**config.mk**
```make
export PLATFORM = ihp-sg13g2
export DESIGN_NAME = pulse_measure_flat
export DESIGN_NICKNAME = d
export VERILOG_FILES = /design/src/rtl/pulse_measure_if.sv /design/src/rtl/pulse_measure.sv /design/src/flat_wrapper.sv
export SDC_FILE = /design/constraint.sdc
export NUM_CORES = 1
export LEC_CHECK = 0
export ABC_CLOCK_PERIOD_IN_PS = 1300
export CAP_MARGIN = 25
export CELL_PAD_IN_SITES_DETAIL_PLACEMENT = 0
export CELL_PAD_IN_SITES_GLOBAL_PLACEMENT = 1
export CORE_UTILIZATION = 31
export CTS_BUF_LIST = sg13g2_buf_4 sg13g2_buf_8
export DETAILED_ROUTE_END_ITERATION = 10
export DONT_BUFFER_PORTS = 1
export PLACE_DENSITY = 0.58
export SYNTH_ARGS = -nofsm -noshare
export SYNTH_HDL_FRONTEND = slang
export SYNTH_SLANG_ARGS = --single-unit
```
**constraint.sdc**
```tcl
create_clock -name clk -period 1.3 [get_ports clk]
set_input_delay 0.065 -clock clk [delete_from_list [all_inputs] [get_ports clk]]
set_output_delay 0.065 -clock clk [all_outputs]
set_load 0.02 [all_outputs]
```
**src/rtl/pulse_measure_if.sv**
```systemverilog
// Result channel of pulse_measure: measured length plus status flags,
// offered by the producer on a valid/ready handshake.
interface pulse_measure_if #(
  parameter int unsigned WIDTH = 16
);
  logic [WIDTH-1:0] length;
  logic             overflow;
  logic             dropped;
  logic             valid;
  logic             ready;

  modport master (output length, output overflow, output dropped, output valid, input ready);
  modport slave  (input length, input overflow, input dropped, input valid, output ready);
endinterface

```
**src/rtl/pulse_measure.sv**
```systemverilog
// Counts how many cycles a synchronized input stays high and hands the
// result to a consumer, with glitch rejection, saturation and drop reporting.
module pulse_measure #(
  parameter int unsigned WIDTH     = 16,
  parameter int unsigned MIN_WIDTH = 1
) (
  input  logic              clk,
  input  logic              reset,
  input  logic              in,
  output logic              busy,
  pulse_measure_if.master   res
);

  typedef enum logic [1:0] {IDLE, MEASURE, HOLD} state_t;

  localparam logic [WIDTH-1:0] MAX_CNT = '1;
  localparam logic [WIDTH-1:0] MIN_CNT = WIDTH'(MIN_WIDTH);

  state_t           state;
  logic [WIDTH-1:0] count;
  logic             prev;
  logic             sat;
  logic             pending_drop;
  logic             rise;

  assign rise = in && !prev;

  always_ff @(posedge clk) begin
    if (reset) begin
      state        <= IDLE;
      count        <= '0;
      prev         <= 1'b1;
      sat          <= 1'b0;
      pending_drop <= 1'b0;
      busy         <= 1'b0;
      res.length   <= '0;
      res.overflow <= 1'b0;
      res.dropped  <= 1'b0;
      res.valid    <= 1'b0;
    end else begin
      prev <= in;
      case (state)
        IDLE: begin
          if (rise) begin
            state <= MEASURE;
            count <= WIDTH'(1);
            busy  <= 1'b1;
          end
        end
        MEASURE: begin
          if (in) begin
            if (count == MAX_CNT) sat <= 1'b1;
            else                  count <= count + 1'b1;
          end else if (count < MIN_CNT) begin
            state <= IDLE;
            busy  <= 1'b0;
            sat   <= 1'b0;
          end else begin
            res.length   <= count;
            res.overflow <= sat;
            res.dropped  <= pending_drop;
            res.valid    <= 1'b1;
            busy         <= 1'b0;
            sat          <= 1'b0;
            pending_drop <= 1'b0;
            state        <= HOLD;
          end
        end
        HOLD: begin
          if (res.ready) begin
            res.valid <= 1'b0;
            // A rise coinciding with the accept starts a fresh measurement.
            if (rise) begin
              state <= MEASURE;
              count <= WIDTH'(1);
              busy  <= 1'b1;
            end else begin
              state <= IDLE;
            end
          end else if (rise) begin
            pending_drop <= 1'b1;
          end
        end
        default: state <= IDLE;
      endcase
    end
  end

endmodule

```
**src/flat_wrapper.sv**
```systemverilog
// flat-port wrapper written by rule: the top's interface ports become plain ports
module pulse_measure_flat 
#(
  parameter int unsigned WIDTH     = 16,
  parameter int unsigned MIN_WIDTH = 1
)
  (clk, reset, in, busy, res_length, res_overflow, res_dropped, res_valid, res_ready);
  pulse_measure_if #(.WIDTH(WIDTH)) res_i ();
  input  logic clk;
  input  logic reset;
  input  logic in;
  output logic busy;
  output wire logic [$bits(res_i.length)-1:0] res_length;
  output wire logic [$bits(res_i.overflow)-1:0] res_overflow;
  output wire logic [$bits(res_i.dropped)-1:0] res_dropped;
  output wire logic [$bits(res_i.valid)-1:0] res_valid;
  input wire logic [$bits(res_i.ready)-1:0] res_ready;
  assign res_length = res_i.length;
  assign res_overflow = res_i.overflow;
  assign res_dropped = res_i.dropped;
  assign res_valid = res_i.valid;
  assign res_i.ready = res_ready;
  pulse_measure #(.WIDTH(WIDTH), .MIN_WIDTH(MIN_WIDTH)) u_core (.clk(clk), .reset(reset), .in(in), .busy(busy), .res(res_i));
endmodule
```
======== Yosys cells after proc, flatten, opt, wreduce, memory -nomap -nowiden ========
Index checks and enable logic that the tools add are counted.
storage, ports and cells
  output and inout port bits .............. 20
  latch bits .............................. 0
  bits in read-only memories .............. 0
  word-level logic and storage cells ...... 64
  memories ................................ 0
  memory bits (writable) .................. 0
  bits in registers ....................... 41
cells by class
  reductions and logical operators ........ 12
  div/mod/pow operators ................... 0
  bitwise operators ....................... 2
  add/subtract/negate cells ............... 1
  shift-type cells ........................ 0
  eq/ne operators ......................... 12
  $lt $le $gt $ge ......................... 1
  multiplexer cells ....................... 26
  multiply operators ...................... 0
operators by type and width
  operator                                                                 number
  16-bit 2-to-1 mux                                                        4
  16-bit one-hot mux with 3 select lines                                   1
  16-bit by 1-bit adder with 16-bit output, second input constant          1
  16-bit == test, second input constant                                    1
  16-bit by 1-bit < comparator with 1-bit output, second input constant    1
  1-bit 2-to-1 mux                                                         13
  2-bit inequality test, second input constant                             6
  3-bit AND reduction                                                      3
  2-bit 2-to-1 mux                                                         4
  4-bit AND reduction                                                      2
  2-bit by 1-bit inequality test with 1-bit output, second input constant  3
  2-bit one-hot mux with 3 select lines                                    1
  5-bit AND reduction                                                      1
  1-bit one-hot mux with 2 select lines                                    2
  1-bit one-hot mux with 3 select lines                                    1
  3-bit nonzero test                                                       1
  2-bit by 1-bit == test with 1-bit output, second input constant          1
  2-bit == test, second input constant                                     1
  2-bit logical NOT                                                        1
  1-bit NOT                                                                2
  2-bit AND reduction                                                      1
  2-bit nonzero test                                                       1
  1-bit logical AND                                                        1
  1-bit logical NOT                                                        1

======== Depth between registers and ports, before layout ========
Gate-level depths: netlist (run 1).
  depth in word-level cells ............... 5
  gate-level depth with buffers ........... 8
  gate-level depth less buffers ........... 5

======== Least setup slack after synthesis (run 1) ========
No wires, ideal clock.
  path kind ............................... register -> register
  from .................................... register u_core.count[0]
  to ...................................... register u_core.count[7]
  required time ........................... 1.174 ns
  clock period less this slack ............ 1.242 ns
  stages on the path, launching flop included .. 8
  arrival time ............................ 1.115 ns
  slack ................................... 0.058 ns
  cell sequence ........................... dfrbpq_1 -> and3_1 -> buf_8 -> nand4_1 -> o21ai_1 -> buf_8 -> o21ai_1 -> a21oi_2
on the way
  longest elaborated chain between the ends .. 4
  elaborated cells between the ends (all ways) .. 7
ends and longest elaborated chain
  what                                      RTL line             source
  start, declared                           pulse_measure.sv:20  logic [WIDTH-1:0] count;
  start signal, assigned                    pulse_measure.sv:53  else count <= count + 1'b1;
  16-bit by 1-bit adder with 16-bit output  pulse_measure.sv:53
  16-bit 2-to-1 mux                         pulse_measure.sv:52  if (count == MAX_CNT) sat <= 1'b1;
  16-bit 2-to-1 mux                         pulse_measure.sv:51  if (in) begin
  16-bit one-hot mux with 3 select lines    pulse_measure.sv:42  case (state)
Several ways; a longest one is shown, not always the timed one. The select of a mux whose other input is x is not followed.
A chain may end at the register's enable or synchronous reset.

======== Final worst setup path (run 1) ========
  from .................................... register u_core.count[5]
  to ...................................... register u_core.count[11]
Same word-level chain as after synthesis.

==> flow_metrics.py, run 1 <==
metrics = {
    "setup_path": {
        "crit_slowest_cell": "dfrbpq_2",
        "cp_data_required_time_ps": 1420,
        "cp-start-kind": "flip-flop",
        "cp_max_fo": 7,
        "worstPathArrival_ps": 1330,
        "end_kind": "flip-flop",
        "critical_path_class": "flip-flop to flip-flop",
        "path_cells": "buf_1 -> nand4_1 -> nor4_1 -> buf_1 -> a21oi_1 -> o21ai_1 -> a21oi_2",
        "crit_top_cell": "buf_1",
        "cpPeakStageDelay_ps": 220,
    },
    "min_path": {
        "hp-class": "input port to flip-flop",
    },
    "grt": {
        "grt_pass1_vias": 1914,
        "antenna_found_initial": 0,
        "gr-usage-metal4_pct": 0,
        "grt_use_total_pct": 5.13,
        "grt_max_degree": 43,
        "use_metal3_pct": 8.10,
        "grt_pass1_wl_mm": 12.2,
        "grt_use_metal2_pct": 13.0,
        "overflow": 0,
        "grt_busiest_layer": "Metal2",
    },
    "timing": {
        "finalSetupViolCount": 0,
        "worst_pin_slew_ps": 209,
        "worst_hold_slack_ps": -123,
        "period_minus_slack_ps": 1200,
        "drv_fanout": 0,
        "fin_crit_sh_pct": 92.5,
        "setup_ws_ps": 97.4,
        "clock_skew_ps": 5.98,
        "fmax_ghz": 0.832,
        "setup_tns_ps": 0,
        "maxSlewViolCount": 0,
        "rsz0062_at_grt": "true",
        "hold_viol": 38,
        "slew_headroom_pct": 91.7,
    },
    "yosys": {
        "syn_area_sq_um": 3840,
        "synth.yosys.warnings": 1,
        "avgSynthCellArea_sq_um": 16.3,
        "synth.distinct_cells": 26,
        "ys_seq_elements": 41,
        "synthesis.instances": 236,
        "seq_area_frac_synth_pct": 52.3,
    },
    "pwr": {
        "power_density_nw_per_um2": 518,
        "ir_drop_uv": 6030,
        "leakage_nw": 486,
        "p_total_mw": 2.38,
    },
    "finish": {
        "instances_no_fill": 321,
        "area_growth_pct": 19.5,
        "stdcell_area_sq_um": 4580,
        "final_cell_mix": "tiehi (41), dfrbpq_1 (37), buf_1 (34)",
        "finalNetCount": 320,
        "final_core_util_pct": 37.7,
        "antenna_cells": 0,
        "final_common_cell": "tiehi",
        "fill_cells": 786,
        "layout-drive-gt1-share_pct": 9.66,
    },
    "floorplan": {
        "rows": 29,
        "fp.dieW_um": 146,
        "io_pins": 24,
        "die-area_sq_um": 21400,
        "start_util_pct": 31.6,
        "core_area_sq_um": 12200,
        "taps": 0,
        "die_h_um": 146,
    },
    "cts": {
        "cts_root_buffer": "buf_4",
        "htreeDepth": 3,
        "cts_tree": "done",
        "clk_latency_ps": 240,
        "clock_sinks": 41,
        "cts-buffers-inserted": 9,
        "hold_buffers": 6,
        "cts_max_path_buffers": 2,
        "cts.clk_slew.worst_paths_ps": 50,
    },
    "route": {
        "vias": 1865,
        "viasPerCell": 5.81,
        "routed_wl_mm": 7.71,
        "initialDrtViolationCount": 131,
        "drtAntennaViolNets": 0,
        "drc": 0,
        "wl_per_cell_um": 24.0,
        "firstDrtPassIters": 4,
    },
    "place": {
        "dpl.hpwl_mm": 5.57,
        "gp_congestion": 0.436,
        "portBuffers": 0,
        "placed_cell_area_sq_um": 4240,
        "dp_slack_ps": -14.1,
        "placed_cells": 292,
    },
    "job": {
        "maxCapViolCount": 0,
    },
    "status": {
        "status": "finished with violations",
        "violations": "hold timing",
    },
}
-- layer usage --
layer	vias to the layer above	routed length [um]	share of wire, %
Metal3	31	3420	44
Metal5	-	0	0
Metal1	989	-	-
Metal2	845	4190	54
Metal4	0	104	1.3
-- worst max-delay path: cells and delay by family (launching register included) --
family | cells | cell delay [ps]
compound gates | 3 | 270
buf+inv | 2 | 240
flops | 1 | 220
simple gates | 2 | 360
-- cell usage after synthesis --
master	n	area share (%)
nand3_1	19	4.5
a21oi_1	32	7.6
tiehi	1	0.19
and3_1	1	0.33
nor2b_1	7	1.7
nor4_1	6	1.7
and4_2	1	0.43
a21oi_2	7	2.6
nand3b_1	7	2.3
a221oi_1	3	1.1
buf_2	5	1.2
nor2_1	13	2.5
nand2b_1	4	0.95
buf_8	2	1.2
nor3_1	6	1.4
and3_2	1	0.33
mux2_1	3	1.4
dfrbpq_1	41	52
or2_1	2	0.47
buf_1	11	2.1
o21ai_1	15	3.5
nand2_1	21	4.0
nand4_1	11	3.1
and2_1	4	0.95
inv_1	12	1.7
and4_1	1	0.38
-- final timing paths --
| path | startpoint | end | slack (ps) | depth (start not counted) |
|---|---|---|---|---|
| setup reg to reg | u_core.count[5]$_SDFFE_PP0P_ | u_core.count[11]$_SDFFE_PP0P_ | 100 | 7 |
| setup / recovery | u_core.count[5]$_SDFFE_PP0P_ | u_core.count[11]$_SDFFE_PP0P_ | 100 | 7 |
| hold / removal | reset | u_core.count[11]$_SDFFE_PP0P_ | -120 | 1 |
| hold reg to reg | u_core.pending_drop$_SDFFE_PP0P_ | u_core.pending_drop$_SDFFE_PP0P_ | 290 | 2 |
-- logic make-up after synthesis --
logic type | synth area share [%]
AOI/OAI and AO/OA | 14.9
DFF | 52.3
buffers and inverters | 6.19
muxes | 1.42
and+or+nand+nor | 25.0
other | 0.189
-- state kept, by name, summed over array words and instances, names as in the netlist --
| name | flops |
|---|---|
| u_core.pending_drop | 1 |
| u_core.state | 2 |
| u_core.count | 16 |
| u_core.busy | 1 |
| u_core.res.length | 16 |
| u_core.sat | 1 |
| u_core.res.valid | 1 |
| u_core.res.dropped | 1 |
| u_core.prev | 1 |
| u_core.res.overflow | 1 |
-- layout make-up --
cell class | instances | area [sq um] | share of cell area [%]
inverters | 12 | 65.3 | 1.42
clock buffers | 9 | 131 | 2.85
repair buffers | 47 | 448 | 9.77
clock inverters | 7 | 38.1 | 0.831
flip-flops and latches | 41 | 2020 | 44.0
tie cells | 41 | 298 | 6.49
multi-input cells | 164 | 1590 | 34.7
-- power breakdown --
part	internal (mW)	switching, mW
logic	0.0282	0.0479
registers	1.71	0.00469
clock network	0.271	0.318
-- what timing repair did --
item | 4_1_cts | 5_1_grt
pin swaps | 0 | 5
resized for setup | 2 | 8
setup buffers | 0 | 8
setup endpoints to repair | 11 | 18
hold endpoints to repair | 41 | 38
No activity file was read; power rests on OpenSTA's default activity.
==> run 2, diff against run 1 <==
--- a/config.mk
+++ b/config.mk
@@ -13,7 +13,7 @@
 export CTS_BUF_LIST = sg13g2_buf_4 sg13g2_buf_8
 export DETAILED_ROUTE_END_ITERATION = 10
 export DONT_BUFFER_PORTS = 1
-export PLACE_DENSITY = 0.58
+export PLACE_DENSITY_LB_ADDON = 0.05
 export SYNTH_ARGS = -nofsm -noshare
 export SYNTH_HDL_FRONTEND = slang
 export SYNTH_SLANG_ARGS = --single-unit
==> run 2 against run 1 <==
The flow still finishes with violations (hold timing). Global-route usage up 0.12 points. Fmax down 0.88%. Count of clock-buffer cells in the layout unchanged. Clock skew is 1.8 ps lower. Clock power decreased by 2%. Via count decreased by 0.64%. Combinational power decreased by 2%. Total power fell by 0.37%. Critical endpoint is now u_core.count[5]$_SDFFE_PP0P_. Largest cell class unchanged.
==> flow_metrics.py, run 2 (same netlist as run 1, synthesis figures left out) <==
metrics = {
    "status": {
        "status": "finished with violations",
        "violations": "hold timing",
    },
    "pwr": {
        "seqPwrFrac_pct": 72.3,
        "clkPwrFrac_pct": 24.5,
        "combPwrFrac_pct": 3.2,
        "ir_drop_uv": 4210,
        "power_density_nw_per_um2": 506,
        "power.switching_uw": 362,
        "power.internal_mw": 2.01,
        "p_sw_share_pct": 15.3,
        "leakage_nw": 476,
    },
    "finish": {
        "instances_no_fill": 330,
        "final_common_cell": "buf_1",
        "finalNetCount": 329,
        "area_growth_pct": 21.9,
        "layout-drive-gt1-share_pct": 11.8,
        "final_cell_mix": "buf_1 (44), tiehi (41), a21oi_1 (32)",
        "antenna_cells": 0,
        "reg_top3": "u_core.count: 16 flops, u_core.res.length: 16 flops, u_core.state: 2 flops",
    },
    "grt": {
        "use_metal3_pct": 8.75,
        "overflow": 0,
        "grt_use_metal2_pct": 12.5,
        "antenna_found_initial": 0,
        "grt_pass1_vias": 1943,
        "grt_max_degree": 43,
        "grt_use_total_pct": 5.25,
        "grt_pass1_wl_mm": 12.4,
        "gr-usage-metal4_pct": 0.151,
        "grt_busiest_layer": "Metal2",
    },
    "cts": {
        "cts.clk_slew.worst_paths_ps": 50,
        "cts-buffers-inserted": 9,
        "cts_tree": "done",
        "clk_latency_ps": 240,
        "htreeDepth": 3,
        "hold_buffers": 5,
        "cts_max_path_buffers": 2,
        "cts_root_buffer": "buf_4",
        "clock_sinks": 41,
    },
    "timing": {
        "worst_pin_slew_ps": 189,
        "worst_hold_slack_ps": -124,
        "fmax_ghz": 0.824,
        "finalSetupViolCount": 0,
        "fin_crit_sh_pct": 93.3,
        "drv_fanout": 0,
        "rsz0062_at_grt": "true",
        "setup_tns_ps": 0,
        "clock_skew_ps": 4.20,
        "period_minus_slack_ps": 1210,
        "hold_viol": 38,
        "slew_headroom_pct": 92.5,
        "maxSlewViolCount": 0,
    },
    "min_path": {
        "hp-class": "input port to flip-flop",
    },
    "route": {
        "initialDrtViolationCount": 85,
        "drtAntennaViolNets": 0,
        "viasPerCell": 5.62,
        "drc": 0,
        "routed_wl_mm": 7.73,
        "firstDrtPassIters": 4,
        "wl_per_cell_um": 23.4,
        "vias": 1853,
    },
    "floorplan": {
        "taps": 0,
        "rows": 29,
        "core_area_sq_um": 12200,
        "io_pins": 24,
        "die_h_um": 146,
        "start_util_pct": 31.6,
        "die-area_sq_um": 21400,
        "fp.dieW_um": 146,
    },
    "setup_path": {
        "worstPathArrival_ps": 1330,
        "end_kind": "flip-flop",
        "critical_path_class": "flip-flop to flip-flop",
        "cp-start-kind": "flip-flop",
        "cp_max_fo": 8,
        "cp_data_required_time_ps": 1420,
    },
    "place": {
        "placed_cells": 294,
        "dpl.hpwl_mm": 5.57,
        "portBuffers": 0,
        "gp_congestion": 0.446,
    },
    "job": {
        "maxCapViolCount": 0,
    },
}
==> run 2: cell types whose count changed in the layout (fill, tap and decap cells not counted), sizes merged <==
cell         change
buf             +10
dlygate4sd3      -1
==> run 2: critical path, cell delays in order (launching register included) <==
cell,delay [ps]
dfrbpq_1,220
and3_1,170
nand4_1,170
o21ai_1,200
buf_4,180
o21ai_1,90
a21oi_2,60
==> run 2: worst paths after layout <==
kind / endpoint / slack (ps) / cells after the start / from
worst max-delay path: u_core.count[5]$_SDFFE_PP0P_ / 90 / 6 / u_core.count[2]$_SDFFE_PP0P_
worst min-delay path: u_core.count[11]$_SDFFE_PP0P_ / -120 / 1 / reset
worst max register to register: u_core.count[5]$_SDFFE_PP0P_ / 90 / 6 / u_core.count[2]$_SDFFE_PP0P_
worst min register to register: u_core.sat$_SDFFE_PP0P_ / 300 / 2 / u_core.sat$_SDFFE_PP0P_
==> run 2: layout make-up <==
| cell class | count | area [sq um] |
|---|---|---|
| Fill cell | 810 | 7480 |
| Sequential cell | 41 | 2030 |
| Multi-Input combinational cell | 164 | 1600 |
| Timing Repair Buffer | 56 | 519 |
| Tie cell | 41 | 298 |
| Clock buffer | 9 | 131 |
| Inverter | 12 | 65.3 |
| Clock inverter | 7 | 38.1 |
==> run 2: stage by stage <==
stage	total power, mW	util (%)	instance area [sq um]	worst slack [ps]
floorplan	1.79	-	4130	58.4
global placement	1.80	35.2	4280	-3.31
detailed placement	1.80	35.2	4280	-16.1
CTS	2.40	37.3	4540	14.2
global route	2.47	38.5	4680	-6.98
finish	2.37	38.5	4680	86.7
==> run 2: repair_timing <==
| action | CTS | global route |
|---|---|---|
| pin swaps | 0 | 8 |
| setup buffers | 0 | 15 |
| endpoints found under the setup margin | 13 | 19 |
| resized for setup | 2 | 14 |
| hold endpoints to repair | 41 | 38 |
==> run 2: metal layers <==
metal   up-vias  wire (um)  part of all wire, %
Metal5        -          0                    0
Metal4        0         66                 0.85
Metal3       10       3620                   47
Metal2      837       4040                   52
Metal1     1006          -                    -
==> run 2: power groups by stage <==
stage | registers (mW) | logic [mW] | clock network (mW)
finish | 1.71 | 0.0749 | 0.580
global route | 1.71 | 0.0851 | 0.678
CTS | 1.71 | 0.0739 | 0.614
detailed placement | 1.73 | 0.0647 | 0
global placement | 1.73 | 0.0653 | 0
floorplan | 1.73 | 0.0589 | 0
==> run 3, diff against run 2 <==
--- a/config.mk
+++ b/config.mk
@@ -6,13 +6,13 @@
 export NUM_CORES = 1
 export LEC_CHECK = 0
 export ABC_CLOCK_PERIOD_IN_PS = 1300
+export BUFFER_PORTS_ARGS = -buffer_cell sg13g2_buf_2
 export CAP_MARGIN = 25
 export CELL_PAD_IN_SITES_DETAIL_PLACEMENT = 0
 export CELL_PAD_IN_SITES_GLOBAL_PLACEMENT = 1
 export CORE_UTILIZATION = 31
 export CTS_BUF_LIST = sg13g2_buf_4 sg13g2_buf_8
 export DETAILED_ROUTE_END_ITERATION = 10
-export DONT_BUFFER_PORTS = 1
 export PLACE_DENSITY_LB_ADDON = 0.05
 export SYNTH_ARGS = -nofsm -noshare
 export SYNTH_HDL_FRONTEND = slang
==> run 3 against run 2 <==
Clock power grew 2%. Via count grew 3.8%. Critical endpoint is now u_core.count[8]$_SDFFE_PP0P_. First-iteration DRC count grew 47%. The flow now finishes without violations. Fmax shrank 3.1%. Critical path depth is the same. Largest cell class unchanged.
==> flow_metrics.py, run 3 (same netlist as run 1, synthesis figures left out) <==
metrics = {
    "status": {
        "status": "finished clean",
    },
    "route": {
        "vias": 1924,
        "viasPerCell": 5.48,
        "firstDrtPassIters": 4,
        "wirelength_metal2_mm": 4.13,
        "wl_per_cell_um": 22.8,
        "route.metal4.wl_um": 172,
        "drc": 0,
        "routed_wl_mm": 7.99,
        "drtAntennaViolNets": 0,
        "wl_metal3_mm": 3.68,
        "initialDrtViolationCount": 125,
    },
    "setup_path": {
        "path_cells": "and4_2 -> nand4_1 -> o21ai_1 -> buf_4 -> o21ai_1 -> a21oi_1",
        "cp_data_required_time_ps": 1410,
        "worstPathArrival_ps": 1360,
        "r2r_start": "u_core.count[11]$_SDFFE_PP0P_",
        "rrSetupSlack_ps": 50,
        "end_kind": "flip-flop",
        "cp_max_fo": 8,
        "critical_path_class": "flip-flop to flip-flop",
        "cpPeakStageDelay_ps": 230,
        "crit_slowest_cell": "o21ai_1",
        "cp-start-kind": "flip-flop",
        "r2r-end": "u_core.count[8]$_SDFFE_PP0P_",
        "ff2ff_path_depth": 6,
        "crit_top_cell": "o21ai_1",
    },
    "timing": {
        "worst_hold_slack_ps": 26.0,
        "maxSlewViolCount": 0,
        "setup_ws_ps": 47.8,
        "hold_viol": 0,
        "clock_skew_ps": 5.54,
        "rsz0062_at_grt": "true",
        "fin_crit_sh_pct": 96.3,
        "period_minus_slack_ps": 1250,
        "worst_pin_slew_ps": 257,
        "setup_tns_ps": 0,
        "finalSetupViolCount": 0,
        "drv_fanout": 0,
        "slew_headroom_pct": 89.7,
        "fmax_ghz": 0.799,
    },
    "place": {
        "gp_congestion": 0.446,
        "dpl.hpwl_mm": 6.09,
        "dp_slack_ps": -8.89,
        "portBuffers": 23,
    },
    "cts": {
        "cts-buffers-inserted": 9,
        "cts_max_path_buffers": 2,
        "clock_sinks": 41,
        "clk_latency_ps": 240,
        "cts_root_buffer": "buf_4",
        "htreeDepth": 3,
        "cts.clk_slew.worst_paths_ps": 50,
        "cts_tree": "done",
    },
    "min_path": {
        "worstHoldStart": "in",
        "hold_depth": 2,
        "hp-class": "input port to flip-flop",
        "min_to": "u_core.prev$_SDFF_PP1_",
    },
    "pwr": {
        "leakage_nw": 474,
        "power_density_nw_per_um2": 498,
        "p_total_mw": 2.40,
        "ir_drop_uv": 5550,
    },
    "finish": {
        "antenna_cells": 0,
        "multi_input_area_sq_um": 1590,
        "fill_cells": 785,
        "reg_top3": "u_core.count: 16 flops, u_core.res.length: 16 flops, u_core.state: 2 flops",
        "area_growth_pct": 25.6,
        "finalNetCount": 350,
        "seqCellArea_sq_um": 2030,
        "final_core_util_pct": 39.7,
        "final_common_cell": "buf_1",
        "final_cell_mix": "buf_1 (42), tiehi (41), a21oi_1 (32)",
        "layout-drive-gt1-share_pct": 17.7,
    },
    "floorplan": {
        "fp.dieW_um": 146,
        "rows": 29,
        "io_pins": 24,
        "taps": 0,
        "die-area_sq_um": 21400,
        "die_h_um": 146,
        "core_area_sq_um": 12200,
        "start_util_pct": 31.6,
    },
    "grt": {
        "grt_use_total_pct": 5.46,
        "grt_max_degree": 9,
        "overflow": 0,
        "antenna_found_initial": 0,
        "grt_pass1_wl_mm": 12.9,
        "grt_pass1_vias": 2007,
    },
    "job": {
        "maxCapViolCount": 0,
    },
}
==> run 3: stage by stage <==
step	std cells	instance area, sq um
after floorplan	276	4130
after global placement	324	4520
after detailed placement	324	4520
after CTS	342	4730
after global routing	351	4820
final	351	4820
==> run 3: per-layer routing <==
metal | up-vias | GRT usage, %
Metal5 | - | 0
Metal4 | 2 | 0
Metal3 | 28 | 8.82
Metal2 | 848 | 13.6
Metal1 | 1046 | -
==> run 3: worst max-delay path by stage <==
stage	startpoint	to	slack [ps]	depth (start not counted)
finish	u_core.count[11]$_SDFFE_PP0P_	u_core.count[8]$_SDFFE_PP0P_	50	6
global route	u_core.count[11]$_SDFFE_PP0P_	u_core.res.length[13]$_SDFFE_PP0P_	-20	8
CTS	u_core.count[11]$_SDFFE_PP0P_	u_core.count[8]$_SDFFE_PP0P_	7	6
detailed placement	u_core.count[5]$_SDFFE_PP0P_	u_core.count[5]$_SDFFE_PP0P_	-9	6
global placement	u_core.count[6]$_SDFFE_PP0P_	u_core.count[10]$_SDFFE_PP0P_	20	6
floorplan	u_core.count[0]$_SDFFE_PP0P_	u_core.count[7]$_SDFFE_PP0P_	60	7
==> run 3: report_power, final <==
group / internal [mW] / switching (mW) / total [mW]
combinational: 0.0313 / 0.0656 / 0.0969
sequential: 1.71 / 0.00376 / 1.71
clock: 0.271 / 0.319 / 0.590
total: 2.01 / 0.389 / 2.40
==> run 3: repair_timing <==
action	in CTS	in global routing
endpoints found under the setup margin	9	25
resized for setup	3	10
hold buffers	2	0
setup buffers	0	9
hold endpoints to repair	3	0
pin swaps	1	10
cloned	0	0
==> run 3: final cells by class <==
type                            instances  share of cell area, %
Sequential cell                        41                   42.0
Multi-Input combinational cell        164                   33.0
Timing Repair Buffer                   77                   13.9
Tie cell                               41                   6.17
Clock buffer                            9                   2.71
Inverter                               12                   1.35
Clock inverter                          7                  0.790
==> run 3: critical path: cells and delay by family (launching register included) <==
kind / cells / cell delay [ps]
AO/OA/AOI/OAI: 3 / 380
buffers and inverters: 1 / 190
flip-flops: 1 / 210
AND/OR/NAND/NOR: 2 / 340
